## config.mk

```make
export PLATFORM = ihp-sg13g2
export DESIGN_NAME = pipeline_hazard_controller
export DESIGN_NICKNAME = d
export VERILOG_FILES = /design/src/rtl/pipeline_hazard_controller.sv
export SDC_FILE = /design/constraint.sdc
export NUM_CORES = 1
export LEC_CHECK = 0
export BUFFER_PORTS_ARGS = -buffer_cell sg13g2_buf_4
export CORE_UTILIZATION = 57
export DETAILED_ROUTE_END_ITERATION = 6
export GPL_TIMING_DRIVEN = 0
export PLACE_DENSITY_LB_ADDON = 0.15
export SLEW_MARGIN = 20
export SYNTH_ARGS = -nofsm -noshare
export SYNTH_HDL_FRONTEND = slang
export SYNTH_SLANG_ARGS = --single-unit
```

## constraint.sdc

```tcl
create_clock -name clk -period 2.7 [get_ports clk]
set_input_delay 0.675 -clock clk [delete_from_list [all_inputs] [get_ports clk]]
set_output_delay 0.675 -clock clk [all_outputs]
set_load 0.01 [all_outputs]
```

## src/rtl/pipeline_hazard_controller.sv

```systemverilog
// Hazard unit for a 5-stage pipeline: operand forwarding, load-use stall, branch
// flush, PC-write wait with timeout, and saturating stall/flush event counters.
//
//   state   | meaning
//   RUN     | normal issue; branch flush, PC-write entry and load-use stall resolved here
//   PC_WAIT | PC-writing instruction in flight; Fetch held until it reaches Writeback
module pipeline_hazard_controller #(
  parameter int CW = 16
) (
  input  logic          clk,
  input  logic          reset_n,
  input  logic [3:0]    RA1D,
  input  logic [3:0]    RA2D,
  input  logic [3:0]    RA1E,
  input  logic [3:0]    RA2E,
  input  logic [3:0]    WA3E,
  input  logic [3:0]    WA3M,
  input  logic [3:0]    WA3W,
  input  logic          RegWriteM,
  input  logic          RegWriteW,
  input  logic          MemtoRegE,
  input  logic          PCSrcD,
  input  logic          PCSrcW,
  input  logic          BranchTakenE,
  input  logic          clear_counters,
  output logic [1:0]    ForwardAE,
  output logic [1:0]    ForwardBE,
  output logic          StallF,
  output logic          StallD,
  output logic          FlushD,
  output logic          FlushE,
  output logic          busy,
  output logic          pc_timeout,
  output logic [CW-1:0] stall_cycles,
  output logic [CW-1:0] flush_cycles
);

  typedef enum logic [0:0] {RUN, PC_WAIT} state_t;

  state_t     state, state_next;
  logic [1:0] cnt, cnt_next;
  logic       timeout_evt;
  logic       ldstall;
  logic       stall_f_c, stall_d_c, flush_d_c, flush_e_c;

  // R15 is the PC and is never forwarded
  function automatic logic [1:0] fwd_sel(input logic [3:0] ra);
    if (RegWriteM && (WA3M == ra) && (ra != 4'd15))
      return 2'b10;
    else if (RegWriteW && (WA3W == ra) && (ra != 4'd15))
      return 2'b01;
    else
      return 2'b00;
  endfunction

  assign ldstall = MemtoRegE && ((WA3E == RA1D) || (WA3E == RA2D));

  always_ff @(posedge clk or negedge reset_n) begin
    if (!reset_n) begin
      state      <= RUN;
      cnt        <= 2'd0;
      pc_timeout <= 1'b0;
    end else begin
      state <= state_next;
      cnt   <= cnt_next;
      if (timeout_evt)
        pc_timeout <= 1'b1;
    end
  end

  always_comb begin
    state_next  = state;
    cnt_next    = cnt;
    timeout_evt = 1'b0;
    stall_f_c   = 1'b0;
    stall_d_c   = 1'b0;
    flush_d_c   = 1'b0;
    flush_e_c   = 1'b0;
    unique case (state)
      RUN: begin
        if (BranchTakenE) begin
          flush_d_c = 1'b1;
          flush_e_c = 1'b1;
        end else if (PCSrcD) begin
          stall_f_c  = 1'b1;
          flush_d_c  = 1'b1;
          state_next = PC_WAIT;
          cnt_next   = 2'd3;
        end else if (ldstall) begin
          stall_f_c = 1'b1;
          stall_d_c = 1'b1;
          flush_e_c = 1'b1;
        end
      end
      PC_WAIT: begin
        flush_d_c = 1'b1;
        stall_f_c = !PCSrcW;
        if (PCSrcW) begin
          state_next = RUN;
        end else if (cnt == 2'd1) begin
          state_next  = RUN;
          timeout_evt = 1'b1;
        end else begin
          cnt_next = cnt - 2'd1;
        end
      end
      default: state_next = RUN;
    endcase
  end

  // Combinational outputs are masked so reset takes effect without a clock edge
  assign ForwardAE = reset_n ? fwd_sel(RA1E) : 2'b00;
  assign ForwardBE = reset_n ? fwd_sel(RA2E) : 2'b00;
  assign StallF    = reset_n & stall_f_c;
  assign StallD    = reset_n & stall_d_c;
  assign FlushD    = reset_n & flush_d_c;
  assign FlushE    = reset_n & flush_e_c;
  assign busy      = reset_n & (state == PC_WAIT);

  always_ff @(posedge clk or negedge reset_n) begin
    if (!reset_n) begin
      stall_cycles <= '0;
      flush_cycles <= '0;
    end else if (clear_counters) begin
      stall_cycles <= '0;
      flush_cycles <= '0;
    end else begin
      if (StallF && (stall_cycles != {CW{1'b1}}))
        stall_cycles <= stall_cycles + 1'b1;
      if (FlushE && (flush_cycles != {CW{1'b1}}))
        flush_cycles <= flush_cycles + 1'b1;
    end
  end

endmodule

```

## ihp-sg13g2_excerpts/config.mk

```make
# Some lines of ihp-sg13g2/config.mk
# The design's config.mk overrides what is set with ?=.
export DONT_USE_CELLS += \
sg13g2_lgcp_1 \
sg13g2_sighold \
sg13g2_slgcp_1 \
sg13g2_dfrbp_2
export CORE_MARGIN ?= 17.5
export PLACE_DENSITY ?= 0.65
export MIN_ROUTING_LAYER    ?= Metal2
export MAX_ROUTING_LAYER    ?= Metal5
```

## ihp-sg13g2_excerpts/tech.lef

```lef
# Some lines of ihp-sg13g2/lef/sg13g2_tech.lef
LAYER Metal1
  TYPE ROUTING ;
  DIRECTION HORIZONTAL ;
  PITCH 0.42 ;
  WIDTH 0.16 ;
END Metal1
LAYER Metal2
  TYPE ROUTING ;
  DIRECTION VERTICAL ;
  PITCH 0.48 ;
  WIDTH 0.20 ;
END Metal2
LAYER Metal3
  TYPE ROUTING ;
  DIRECTION HORIZONTAL ;
  PITCH 0.42 ;
  WIDTH 0.20 ;
END Metal3
LAYER Metal4
  TYPE ROUTING ;
  DIRECTION VERTICAL ;
  PITCH 0.48 ;
  WIDTH 0.20 ;
END Metal4
LAYER Metal5
  TYPE ROUTING ;
  DIRECTION HORIZONTAL ;
  PITCH 0.42 ;
  WIDTH 0.20 ;
END Metal5
# Some lines of ihp-sg13g2/lef/sg13g2_stdcell.lef
SITE CoreSite
  CLASS CORE ;
  SIZE 0.48 BY 3.78 ;
END CoreSite
```

## ihp-sg13g2_excerpts/setRC.tcl

```tcl
# Some lines of ihp-sg13g2/setRC.tcl
# Resistance in kohm and capacitance in pF, per um of wire. Final timing uses extracted values instead.
set_layer_rc -layer Metal2 -resistance 2.53519E-03 -capacitance 1.69121E-04
set_layer_rc -layer Metal3 -resistance 1.54329E-03 -capacitance 1.82832E-04
set_layer_rc -layer Metal4 -resistance 6.31424E-04 -capacitance 1.66454E-04
set_layer_rc -layer Metal5 -resistance 6.84051E-04 -capacitance 8.57431E-05
set_wire_rc -signal -resistance 2.07259E-03 -capacitance 1.73072E-04
set_wire_rc -clock -resistance 2.48603E-03 -capacitance 1.44812E-04
```

## ihp-sg13g2_excerpts/cells.lib

```liberty
/* Parts of the Liberty data used for synthesis and timing (excerpt, values as in the source).
   Cells: for some kinds of gate, the type with the most instances after synthesis (run 1). Some
   cells of the worst setup path after synthesis (run 1) are included. Some of that path's arcs have
   their delay table, with only the index points near the path's slews and loads. Of an arc's
   conditions, only those that set its delay on the path are kept. Everything else is left out. */
/* ihp-sg13g2/lib/sg13g2_stdcell_typ_1p20V_25C.lib */
library (sg13g2_stdcell_typ_1p20V_25C) {
  delay_model : table_lookup;
  capacitive_load_unit (1,pf);
  leakage_power_unit : "1pW";
  time_unit : "1ns";
  voltage_unit : "1V";
  nom_temperature : 25;
  nom_voltage : 1.2;
  operating_conditions (sg13g2_stdcell_typ_1p20V_25C) {
    process : 1;
    temperature : 25;
    voltage : 1.2;
  }
  lu_table_template (TIMING_DELAY_7x7ds1) {
    variable_1 : input_net_transition;
    variable_2 : total_output_net_capacitance;
  }
  cell (sg13g2_a21oi_1) {
    area : 9.072;
    cell_leakage_power : 114.477;
    pin (Y) {
      direction : "output";
      function : "!((A1*A2)+B1)";
      max_capacitance : 0.3;
    }
    pin (A1) {
      direction : "input";
      capacitance : 0.00301392;
    }
    pin (A2) {
      direction : "input";
      capacitance : 0.00304949;
    }
    pin (B1) {
      direction : "input";
      capacitance : 0.00287829;
    }
  }
  cell (sg13g2_and4_1) {
    area : 14.5152;
    pin (X) {
      direction : "output";
      function : "(A*B*C*D)";
      max_capacitance : 0.3;
      timing () {
        related_pin : "D";
        timing_sense : positive_unate;
        timing_type : combinational;
        cell_fall (TIMING_DELAY_7x7ds1) {
          index_1 ("0.0186, 0.0966, 0.174");
          index_2 ("0.001, 0.0234");
          values ( \
            "0.0755129, 0.13527", \
            "0.115428, 0.175677", \
            "0.143619, 0.205319" \
          );
        }
      }
    }
    pin (A) {
      direction : "input";
      capacitance : 0.00236977;
    }
    pin (B) {
      direction : "input";
      capacitance : 0.00249579;
    }
    pin (C) {
      direction : "input";
      capacitance : 0.00249119;
    }
    pin (D) {
      direction : "input";
      capacitance : 0.00249915;
    }
  }
  cell (sg13g2_buf_1) {
    area : 7.2576;
    pin (X) {
      direction : "output";
      function : "A";
      max_capacitance : 0.3;
      timing () {
        related_pin : "A";
        timing_sense : positive_unate;
        timing_type : combinational;
        cell_rise (TIMING_DELAY_7x7ds1) {
          index_1 ("0.0186, 0.0966");
          index_2 ("0.0234, 0.039, 0.0648");
          values ( \
            "0.115315, 0.158891, 0.230819", \
            "0.149228, 0.192875, 0.26469" \
          );
        }
      }
    }
    pin (A) {
      direction : "input";
      capacitance : 0.00226339;
    }
  }
  cell (sg13g2_dfrbpq_1) {
    area : 48.9888;
    cell_leakage_power : 510.516;
    pin (Q) {
      direction : "output";
      function : "IQ";
      max_capacitance : 0.3;
    }
    pin (CLK) {
      direction : "input";
      capacitance : 0.00276968;
    }
    pin (D) {
      direction : "input";
      capacitance : 0.00141962;
    }
    pin (RESET_B) {
      direction : "input";
      capacitance : 0.00508666;
    }
    ff (IQ,IQN) {
      clear : "RESET_B'";
      clocked_on : "CLK";
      next_state : "D";
    }
  }
  cell (sg13g2_nand3_1) {
    area : 9.072;
    cell_leakage_power : 87.1848;
    pin (Y) {
      direction : "output";
      function : "!(A*B*C)";
      max_capacitance : 0.3;
    }
    pin (A) {
      direction : "input";
      capacitance : 0.00287977;
    }
    pin (B) {
      direction : "input";
      capacitance : 0.00300949;
    }
    pin (C) {
      direction : "input";
      capacitance : 0.00297917;
    }
  }
  cell (sg13g2_nor2_1) {
    area : 7.2576;
    cell_leakage_power : 82.9235;
    pin (Y) {
      direction : "output";
      function : "!(A+B)";
      max_capacitance : 0.3;
    }
    pin (A) {
      direction : "input";
      capacitance : 0.00304068;
    }
    pin (B) {
      direction : "input";
      capacitance : 0.00291906;
    }
  }
  cell (sg13g2_o21ai_1) {
    area : 9.072;
    pin (Y) {
      direction : "output";
      function : "!((A1+A2)*B1)";
      max_capacitance : 0.3;
      timing () {
        related_pin : "A1";
        timing_sense : negative_unate;
        timing_type : combinational;
        cell_rise (TIMING_DELAY_7x7ds1) {
          index_1 ("0.0186, 0.0966, 0.174");
          index_2 ("0.001, 0.0234");
          values ( \
            "0.0668415, 0.223627", \
            "0.0953483, 0.256032", \
            "0.113884, 0.283765" \
          );
        }
      }
    }
    pin (A1) {
      direction : "input";
      capacitance : 0.00337155;
    }
    pin (A2) {
      direction : "input";
      capacitance : 0.0033406;
    }
    pin (B1) {
      direction : "input";
      capacitance : 0.00320963;
    }
  }
  cell (sg13g2_xnor2_1) {
    area : 14.5152;
    cell_leakage_power : 194.767;
    pin (Y) {
      direction : "output";
      function : "!(A^B)";
      max_capacitance : 0.3;
      timing () {
        related_pin : "B";
        timing_sense : positive_unate;
        timing_type : combinational;
        when : "A";
        cell_fall (TIMING_DELAY_7x7ds1) {
          index_1 ("0.0186, 0.0966");
          index_2 ("0.001, 0.0234");
          values ( \
            "0.0719399, 0.16319", \
            "0.103958, 0.197621" \
          );
        }
      }
    }
    pin (A) {
      direction : "input";
      capacitance : 0.00562179;
    }
    pin (B) {
      direction : "input";
      capacitance : 0.00508831;
    }
  }
}
```

# Cells and area after synthesis (run 1), for the excerpt's cell types

Instances and area:

| library cell                  | number | area of all instances (um^2) |
|---|---|---|
| dfrbpq_1                      | 36     | 1763.6 |
| nor2_1                        | 29     | 210.5 |
| xnor2_1                       | 26     | 377.4 |
| a21oi_1                       | 19     | 172.4 |
| nand3_1                       | 19     | 172.4 |
| o21ai_1                       | 15     | 136.1 |
| and4_1                        | 7      | 101.6 |
| buf_1                         | 6      | 43.5 |
| types not in the excerpt (22) | 114    | 1241.0 |
| total                         | 271    | 4218.5 |

# Worst setup path after synthesis (run 1), arc by arc

Ideal clock, no wire load.

Path kind: input-to-output
Input arrival: 0.6750 ns

Arcs:

| library cell | arc   | transitions | slew at the input (ns) | output load (pF) | arc delay (ns) | output arrival (ns) |
|---|---|---|---|---|---|---|
| xnor2_1      | B->Y  | fall->fall  | 0.0000                 | 0.0053           | 0.0818         | 0.7568 |
| and4_1       | D->X  | fall->fall  | 0.0526                 | 0.0064           | 0.1072         | 0.8640 |
| o21ai_1      | A1->Y | fall->rise  | 0.0344                 | 0.0023           | 0.0817         | 0.9458 |
| buf_1        | A->X  | rise->rise  | 0.0619                 | 0.0294           | 0.1508         | 1.0966 |
| nand2_1      | A->Y  | rise->fall  | 0.1279                 | 0.0245           | 0.1846         | 1.2812 |

Arrival: 1.2812 ns
Required time: 2.0250 ns
Setup slack: 0.7438 ns

==> flow_metrics.tcl, run 1 <==
set metrics [dict create \
    status "finished clean" \
    reg2reg_slack_ns 1.05 \
    yosysMostFrequentCell "dfrbpq_1" \
    skew_ns 0.00357 \
    final_nets 410 \
    powerDensity_nw_per_um2 208 \
    whs_ns 0.309 \
    synth_ff_type "dfrbpq_1" \
    hold_end "pc_timeout" \
    maxCapViolCount 0 \
    first_global_vias 2321 \
    min_from "pc_timeout" \
    critical-path-max-stage-delay_ns 0.15 \
    setup_viol 0 \
    drt-initial-drc-count 127 \
    grt_usage_pct 8.86 \
    worstPathCellList "buf_4 > buf_1 > buf_4 > buf_2 > buf_2 > nand2_1 > nor3_1 > o21ai_1 > buf_2 > nand2_2 > buf_4" \
    grt.metal4_usage_pct 0 \
    power_uw 1170 \
    avgViaCountPerCell 6.05 \
    crit_buf_inv 7 \
    reg2reg_depth 8 \
    portBuffers 77 \
    taps 0 \
    cts_made_buffers 9 \
    synth_area_um2 4220 \
    rows 22 \
    multi_input_area_um2 2300 \
    die_x_um 121 \
    grt_util_metal3_pct 14.9 \
    yosys_register_bits 36 \
    wirelength_um 8960 \
    p_int_uw 957 \
    p_switching_uw 210 \
    num_vias 2269 \
    die_y_um 121 \
    fin_setup_tns_ns 0 \
    grt_max_degree 9 \
    hold_viol 0 \
    finalCriticalPeriod_ns 2.54 \
    dp_hpwl_um 7410 \
    seqCellArea_um2 1760 \
    worstHoldPathCells 1 \
    crit_arrival_ns 1.86 \
    ios 79 \
    ctsHtreeMaxLevel 3 \
    grt_pass1_wl_um 14300 \
    setup_ws_ns 0.165 \
    postLayoutCoreUtil_pct 78.9 \
    clk_latency_ns 0.22 \
    pwr-share-seq_pct 65.0 \
    use_metal2_pct 21.2 \
    vdd_drop_max_uv 1970 \
    switching_share_pct 18.0 \
    critPathLaunchType "input port" \
    drc 0 \
    dp_slack_ns -0.142 \
    design.core.area_um2 7110 \
    fin_crit_sh_pct 93.9 \
    antenna_found_initial 0 \
    area_growth_pct 32.9 \
    r2r-start "stall_cycles[2]" \
    cp-end-kind "primary output" \
    hp-class "register to register" \
    synth_sequential_area_ratio_pct 41.8 \
    syn_inst 271 \
    grt.overflow.total 0 \
    cts_root_buf "buf_4" \
    worstPathMaxFanout 8 \
    cts_buffer_depth 2 \
    drive_above_1_share_pct 27.2 \
    cp_slowest_cell "buf_4" \
    crit_type "input port to primary output" \
    comb_power_share_pct 13.3 \
    synth.avg_cell_area_um2 15.6 \
    ys_warn_count 1 \
    drv_slew 0 \
    synthTopCellsByArea "dfrbpq_1, xnor2_1, nor2_1" \
    cts_setup_buffers 0 \
    ys_top_cells_by_count "dfrbpq_1, nor2_1, xnor2_1, a21oi_1, nand3_1" \
    power_frac_clock_pct 21.7 \
    fmax_ghz 0.394 \
    relSlewSlack_pct 89.0 \
    grt_setup_unrepaired "false" \
    routedWlPerCell_um 23.9 \
    gp_congestion 0.557 \
    first_pass_iters 4 \
    cts.sinks 36 \
    dieArea_um2 14600 \
    cts_tree "done" \
    p_leak_uw 0.139 \
    grt-busiest-layer "Metal2" \
    start_util_pct 59.4 \
    worst-slew-pin-transition_ns 0.275 \
    drtAntennaViolNets 0 \
    clk_pin_slew_ns 0.04 \
    rr_endpoint "stall_cycles[3]" \
    synth_nets 308 \
    yosys.area.top_type_share_pct 41.8 \
    ys_types 30 \
    synth_area_leader_cell "dfrbpq_1" \
    drv_fanout 0 \
    crit_family "buffers and inverters" \
    fillCellCount 283 \
    holdBufCountCts 0 \
    diodes 0 \
    required_ns 2.03 \
]
[cells in the final DEF (no fill, tap or decap), drive strengths merged]
cell,Yosys,final
nand3,19,19
and2,8,8
a21o,5,5
nor4,3,3
a21oi,26,26
mux2,10,10
nand3b,2,2
and4,7,7
nor3,7,7
xor2,2,2
nand4,14,14
or3,5,5
dfrbpq,36,36
nor2,29,29
nand2b,1,1
or2,2,2
a221oi,3,3
and3,5,5
inv,15,19
nor2b,13,13
xnor2,26,26
buf,8,108
o21ai,15,15
nand2,10,10
[what timing repair did]
item	in CTS	in global routing
resized for setup	2	3
endpoints found under the setup margin	1	1
cloned	0	0
[sequential cells by signal, summed over array words and instances, names as in the netlist]
name,count
flush_cycles,16
stall_cycles,16
cnt,2
pc_timeout,1
state,1
[power groups by stage]
stage / Sequential, uW / Clock [uW] / Combinational (uW)
6_report: 759 / 254 / 155
4_1_cts: 759 / 257 / 156
2_1_floorplan: 766 / 0 / 70.4
3_5_place_dp: 767 / 0 / 155
3_3_place_gp: 767 / 0 / 145
5_1_grt: 761 / 281 / 169
[worst max path at each step]
stage,from,endpoint,slack [ns],cells after the start
after floorplan,RA1D[3],FlushE,0.74,5
after global placement,reset_n,FlushE,0.20,8
after detailed placement,reset_n,FlushE,-0.14,11
after CTS,reset_n,FlushE,0.003,11
after global routing,reset_n,FlushE,0.03,11
final,reset_n,FlushE,0.16,11
[cell families (layout without fill, tap and decap cells)]
logic type	count (synthesis)	count (layout)	synth area share (%)
AND/OR/NAND/NOR	125	125	28.3
AO/OA/AOI/OAI	49	49	12.3
flip-flops	36	36	41.8
XOR/XNOR	28	28	9.63
buffers and inverters	23	127	3.74
multiplexers	10	10	4.30
[per-stage QoR]
step | instances | cell area (um2)
2_1_floorplan | 271 | 4220
5_1_grt | 375 | 5600
3_5_place_dp | 362 | 5440
6_report | 375 | 5600
4_1_cts | 375 | 5600
3_3_place_gp | 348 | 5340
[per-layer routing]
layer / vias to the layer above / wire, um
Metal3: 58 / 4380
Metal1: 1192 / -
Metal5: - / 0
Metal4: 0 / 255
Metal2: 1019 / 4330
[layout make-up]
| cell class | instances | area share, % |
|---|---|---|
| multi-input combinational | 212 | 41.0 |
| buffer | 8 | 1.39 |
| sequential | 36 | 31.5 |
| clock inverter | 4 | 0.388 |
| inverter | 15 | 1.46 |
| clock buffer | 9 | 2.33 |
| timing repair buffer | 91 | 21.9 |
Power figures use the tool's default switching activity.
==> run 2, diff against run 1 <==
- ABC_CLOCK_PERIOD_IN_PS: default -> 2700
- PLACE_DENSITY: default -> 0.87
- PLACE_DENSITY_LB_ADDON: 0.15 -> default
==> run 2 against run 1 <==
Compared with the run above:
- combinational power barely moved
- critical endpoint unchanged
- critical path type unchanged
- largest power group unchanged
- non-clock buffer count fell by 1
- first-iteration DRC count fell by 24%
- sequential power barely moved
==> flow_metrics.tcl, run 2 (synthesis results as in run 1) <==
set metrics [dict create \
    final_common_cell "buf_4" \
    diodes 0 \
    gp_congestion 0.600 \
    design.core.area_um2 7110 \
    antenna_found_initial 0 \
    cts_made_buffers 9 \
    fmax_ghz 0.394 \
    cts_buffer_depth 2 \
    reg2reg_slack_ns 0.98 \
    die_x_um 121 \
    maxCapViolCount 0 \
    fin_setup_tns_ns 0 \
    drv_fanout 0 \
    cts_tree "done" \
    clk_pin_slew_ns 0.04 \
    required_ns 2.03 \
    drv_slew 0 \
    wirelength_um 9270 \
    ctsHtreeMaxLevel 3 \
    taps 0 \
    dpl_cell_area_um2 5430 \
    p_leak_uw 0.136 \
    worstHoldPathCells 1 \
    first_pass_iters 4 \
    rr_endpoint "stall_cycles[3]" \
    finalCriticalPeriod_ns 2.54 \
    ios 79 \
    drc 0 \
    hold_end "pc_timeout" \
    dieArea_um2 14600 \
    relSlewSlack_pct 89.0 \
    avgViaCountPerCell 5.99 \
    fin_crit_sh_pct 94.0 \
    drive_above_1_share_pct 26.5 \
    cts.sinks 36 \
    final_nets 409 \
    portBuffers 77 \
    grt.overflow.total 0 \
    worstPathMaxFanout 8 \
    grt_pass1_wl_um 14800 \
    finalNonFillerCells 374 \
    drt-initial-drc-count 97 \
    area_growth_pct 32.4 \
    skew_ns 0.00411 \
    setup_viol 0 \
    fillCellCount 304 \
    vdd_drop_max_uv 3740 \
    clk_latency_ns 0.23 \
    drtAntennaViolNets 0 \
    post_cts_resized 0 \
    layout_common_cells "buf_4, dfrbpq_1, nor2_1" \
    die_y_um 121 \
    critPathLaunchType "input port" \
    num_vias 2240 \
    holdBufCountCts 0 \
    cts_setup_buffers 0 \
    grt_max_degree 9 \
    seqCellArea_um2 1760 \
    crit_arrival_ns 1.86 \
    hold_viol 0 \
    routedWlPerCell_um 24.8 \
    cts_root_buf "buf_4" \
    grt_setup_unrepaired "false" \
    dp_cells 361 \
    reg_top3 "flush_cycles: 16 flops, stall_cycles: 16 flops, cnt: 2 flops" \
    dp_hpwl_um 7540 \
    grt_usage_pct 9.18 \
    rows 22 \
    first_global_vias 2255 \
    r2r-start "stall_cycles[1]" \
    status "finished clean" \
    reg2reg_depth 8 \
    cp-end-kind "primary output" \
    min_from "pc_timeout" \
    final_cell_area_um2 5580 \
    powerDensity_nw_per_um2 209 \
    hp-class "register to register" \
    multi_input_area_um2 2300 \
    start_util_pct 59.4 \
    crit_type "input port to primary output" \
    worst-slew-pin-transition_ns 0.276 \
]
-- run 2: cell count changes in the layout (fill, tap and decap cells not counted) --
cell     change
nand2_2      -1
nand2_1      +1
buf_1        +1
buf_4        -1
buf_2        -1
-- run 2: how the worst max path moves through the flow --
stage,start,end,slack [ns],depth (start not counted)
final,reset_n,FlushE,0.16,9
after global routing,reset_n,FlushE,0.03,9
after CTS,reset_n,FlushE,0.04,9
after detailed placement,reset_n,FlushE,0.05,9
after global placement,reset_n,FlushE,0.20,8
after floorplan,RA1D[3],FlushE,0.74,5
-- run 2: worst max-delay path, cell delays in order --
cell,delay [ns]
buf_4,0.06
buf_1,0.12
buf_2,0.18
buf_2,0.12
buf_1,0.15
nand3b_1,0.11
buf_1,0.16
nand2_1,0.16
buf_4,0.13
-- run 2: report_power, final --
group | internal [uW] | total [uW] | switching [uW]
Clock | 126 | 255 | 128
Combinational | 85.1 | 154 | 68.7
Sequential | 745 | 759 | 13.8
Total | 956 | 1170 | 211
-- run 2: layout make-up --
cell class,instances,area share (%)
clock buffer,9,2.34
multi-input combinational,212,41.1
buffer,8,1.36
clock inverter,4,0.390
timing repair buffer,90,21.7
inverter,15,1.46
sequential,36,31.6
-- run 2: metal layers --
metal,wire (um),vias up,GRT usage (%)
Metal5,0,-,0
Metal4,192,0,0
Metal1,-,1190,-
Metal3,4110,42,14.0
Metal2,4970,1008,23.9
-- run 2: per-stage QoR --
stage	utilization, %	hold WS, ns	power (uW)	setup WS (ns)
floorplan	-	0.291	837	0.744
global placement	75.1	0.276	912	0.196
detailed placement	76.4	0.282	921	0.0470
CTS	78.6	0.292	1170	0.0372
global route	78.6	0.309	1210	0.0317
finish	78.6	0.293	1170	0.161
==> run 3, diff against run 2 <==
--- a/config.mk
+++ b/config.mk
@@ -12,2 +12,3 @@
 export GPL_TIMING_DRIVEN = 0
+export HOLD_SLACK_MARGIN = 0.06
 export PLACE_DENSITY = 0.87
==> constraint.sdc (replaced) <==
create_clock -name clk -period 2.7 [get_ports clk]
set_input_delay 0.54 -clock clk [delete_from_list [all_inputs] [get_ports clk]]
set_output_delay 0.54 -clock clk [all_outputs]
set_load 0.01 [all_outputs]
==> run 3 against run 2 <==
Compared with the run above:
- combinational power is essentially flat
- highest routed layer unchanged
- via count barely moved
- non-clock buffer count unchanged
- largest cell class unchanged
==> flow_metrics.tcl, run 3 (synthesis results as in run 1) <==
set metrics [dict create \
    status "finished clean" \
    p_switching_uw 210 \
    die_x_um 121 \
    rr_endpoint "stall_cycles[3]" \
    die_y_um 121 \
    avgViaCountPerCell 5.99 \
    fin_crit_sh_pct 87.5 \
    min_from "pc_timeout" \
    drv_fanout 0 \
    required_ns 2.16 \
    setup.worst_path.start "reset_n" \
    hold_viol 0 \
    skew_ns 0.00386 \
    reg_top3 "flush_cycles: 16 flops, stall_cycles: 16 flops, cnt: 2 flops" \
    clk_latency_ns 0.23 \
    wirelength_um 9280 \
    metal2Wirelength_um 4970 \
    routedWlPerCell_um 24.8 \
    grt_max_degree 9 \
    cts_tree "done" \
    cts_made_buffers 9 \
    cts.sinks 36 \
    metal4WireLength_um 191 \
    taps 0 \
    worstPathMaxFanout 8 \
    pwr-share-seq_pct 65.0 \
    cts_buffer_depth 2 \
    vdd_drop_max_uv 3730 \
    crit_type "input port to primary output" \
    antenna_found_initial 0 \
    maxCapViolCount 0 \
    grt_pass1_wl_um 14800 \
    num_vias 2242 \
    drt-initial-drc-count 97 \
    top_layer "Metal4" \
    r2r-start "stall_cycles[1]" \
    postLayoutCoreUtil_pct 78.6 \
    setup_viol 0 \
    grt.overflow.total 0 \
    fin_setup_tns_ns 0 \
    rows 22 \
    relSlewSlack_pct 89.0 \
    first_global_vias 2255 \
    layout_common_cells "buf_4, dfrbpq_1, nor2_1" \
    reg2reg_slack_ns 0.98 \
    dr_wl_metal3_um 4120 \
    start_util_pct 59.4 \
    drive_above_1_share_pct 26.2 \
    p_int_uw 956 \
    cts_root_buf "buf_4" \
    switching_share_pct 18.0 \
    grt_setup_unrepaired "false" \
    finalCriticalPeriod_ns 2.36 \
    crit_end "FlushE" \
    powerDensity_nw_per_um2 209 \
    whs_ns 0.293 \
    cts_setup_buffers 0 \
    power_frac_clock_pct 21.8 \
    fmax_ghz 0.423 \
    comb_power_share_pct 13.2 \
    portBuffers 77 \
    clk_pin_slew_ns 0.04 \
    holdBufCountCts 0 \
    crit_arrival_ns 1.82 \
    critPathLaunchType "input port" \
    diodes 0 \
    dieArea_um2 14600 \
    worst-slew-pin-transition_ns 0.276 \
    dpl_cell_area_um2 5430 \
    dp_hpwl_um 7540 \
    grt_usage_pct 9.18 \
    first_pass_iters 4 \
    reg2reg_depth 8 \
    post_cts_resized 0 \
    design.core.area_um2 7110 \
    final_nets 409 \
    power_uw 1170 \
    drv_slew 0 \
    ctsHtreeMaxLevel 3 \
    p_leak_uw 0.136 \
    drc 0 \
    final_common_cell "buf_4" \
    ios 79 \
    area_growth_pct 32.3 \
    hp-class "register to register" \
    gp_congestion 0.600 \
    cp-end-kind "primary output" \
    drtAntennaViolNets 0 \
    final_cell_area_um2 5580 \
    fillCellCount 305 \
]
run 3: cell types whose count changed in the layout (fill, tap and decap cells not counted):
| cell | before | now |
|---|---|---|
| buf_1 | 18 | 19 |
| buf_2 | 2 | 1 |
run 3: how the worst min path moves through the flow:
stage	to	depth (start not counted)	slack, ns
6_report	pc_timeout	1	0.29
5_1_grt	pc_timeout	1	0.31
4_1_cts	pc_timeout	1	0.29
3_5_place_dp	pc_timeout	1	0.28
3_3_place_gp	pc_timeout	1	0.28
2_1_floorplan	pc_timeout	1	0.29
run 3: layout make-up:
type	count	area [um2]	share of cell area [%]
repair buffers	90	1210	21.7
clock buffers	9	131	2.34
clock inverters	4	21.8	0.390
flip-flops and latches	36	1760	31.6
inverters	15	81.6	1.46
plain buffers	8	76.2	1.36
multi-input cells	212	2300	41.1
run 3: power by group through the flow:
| stage | logic, uW | clock network [uW] | registers (uW) |
|---|---|---|---|
| 2_1_floorplan | 70.4 | 0 | 766 |
| 3_3_place_gp | 145 | 0 | 767 |
| 3_5_place_dp | 154 | 0 | 767 |
| 4_1_cts | 154 | 258 | 759 |
| 5_1_grt | 168 | 281 | 760 |
| 6_report | 154 | 254 | 759 |
run 3: stage by stage:
stage | worst slack (ns) | std cells
final | 0.337 | 374
after global routing | 0.196 | 374
after CTS | 0.307 | 374
after detailed placement | 0.317 | 361
after global placement | 0.466 | 348
after floorplan | 1.01 | 271
run 3: metal layers:
metal | GRT usage (%) | up-vias
Metal1 | - | 1190
Metal2 | 23.9 | 1010
Metal3 | 14.0 | 42
Metal4 | 0 | 0
Metal5 | 0 | -
run 3: critical path: stages:
cell,delay [ns]
buf_4,0.06
buf_1,0.12
buf_1,0.24
buf_2,0.15
buf_1,0.15
nand3b_1,0.11
buf_1,0.16
nand2_1,0.16
buf_4,0.13
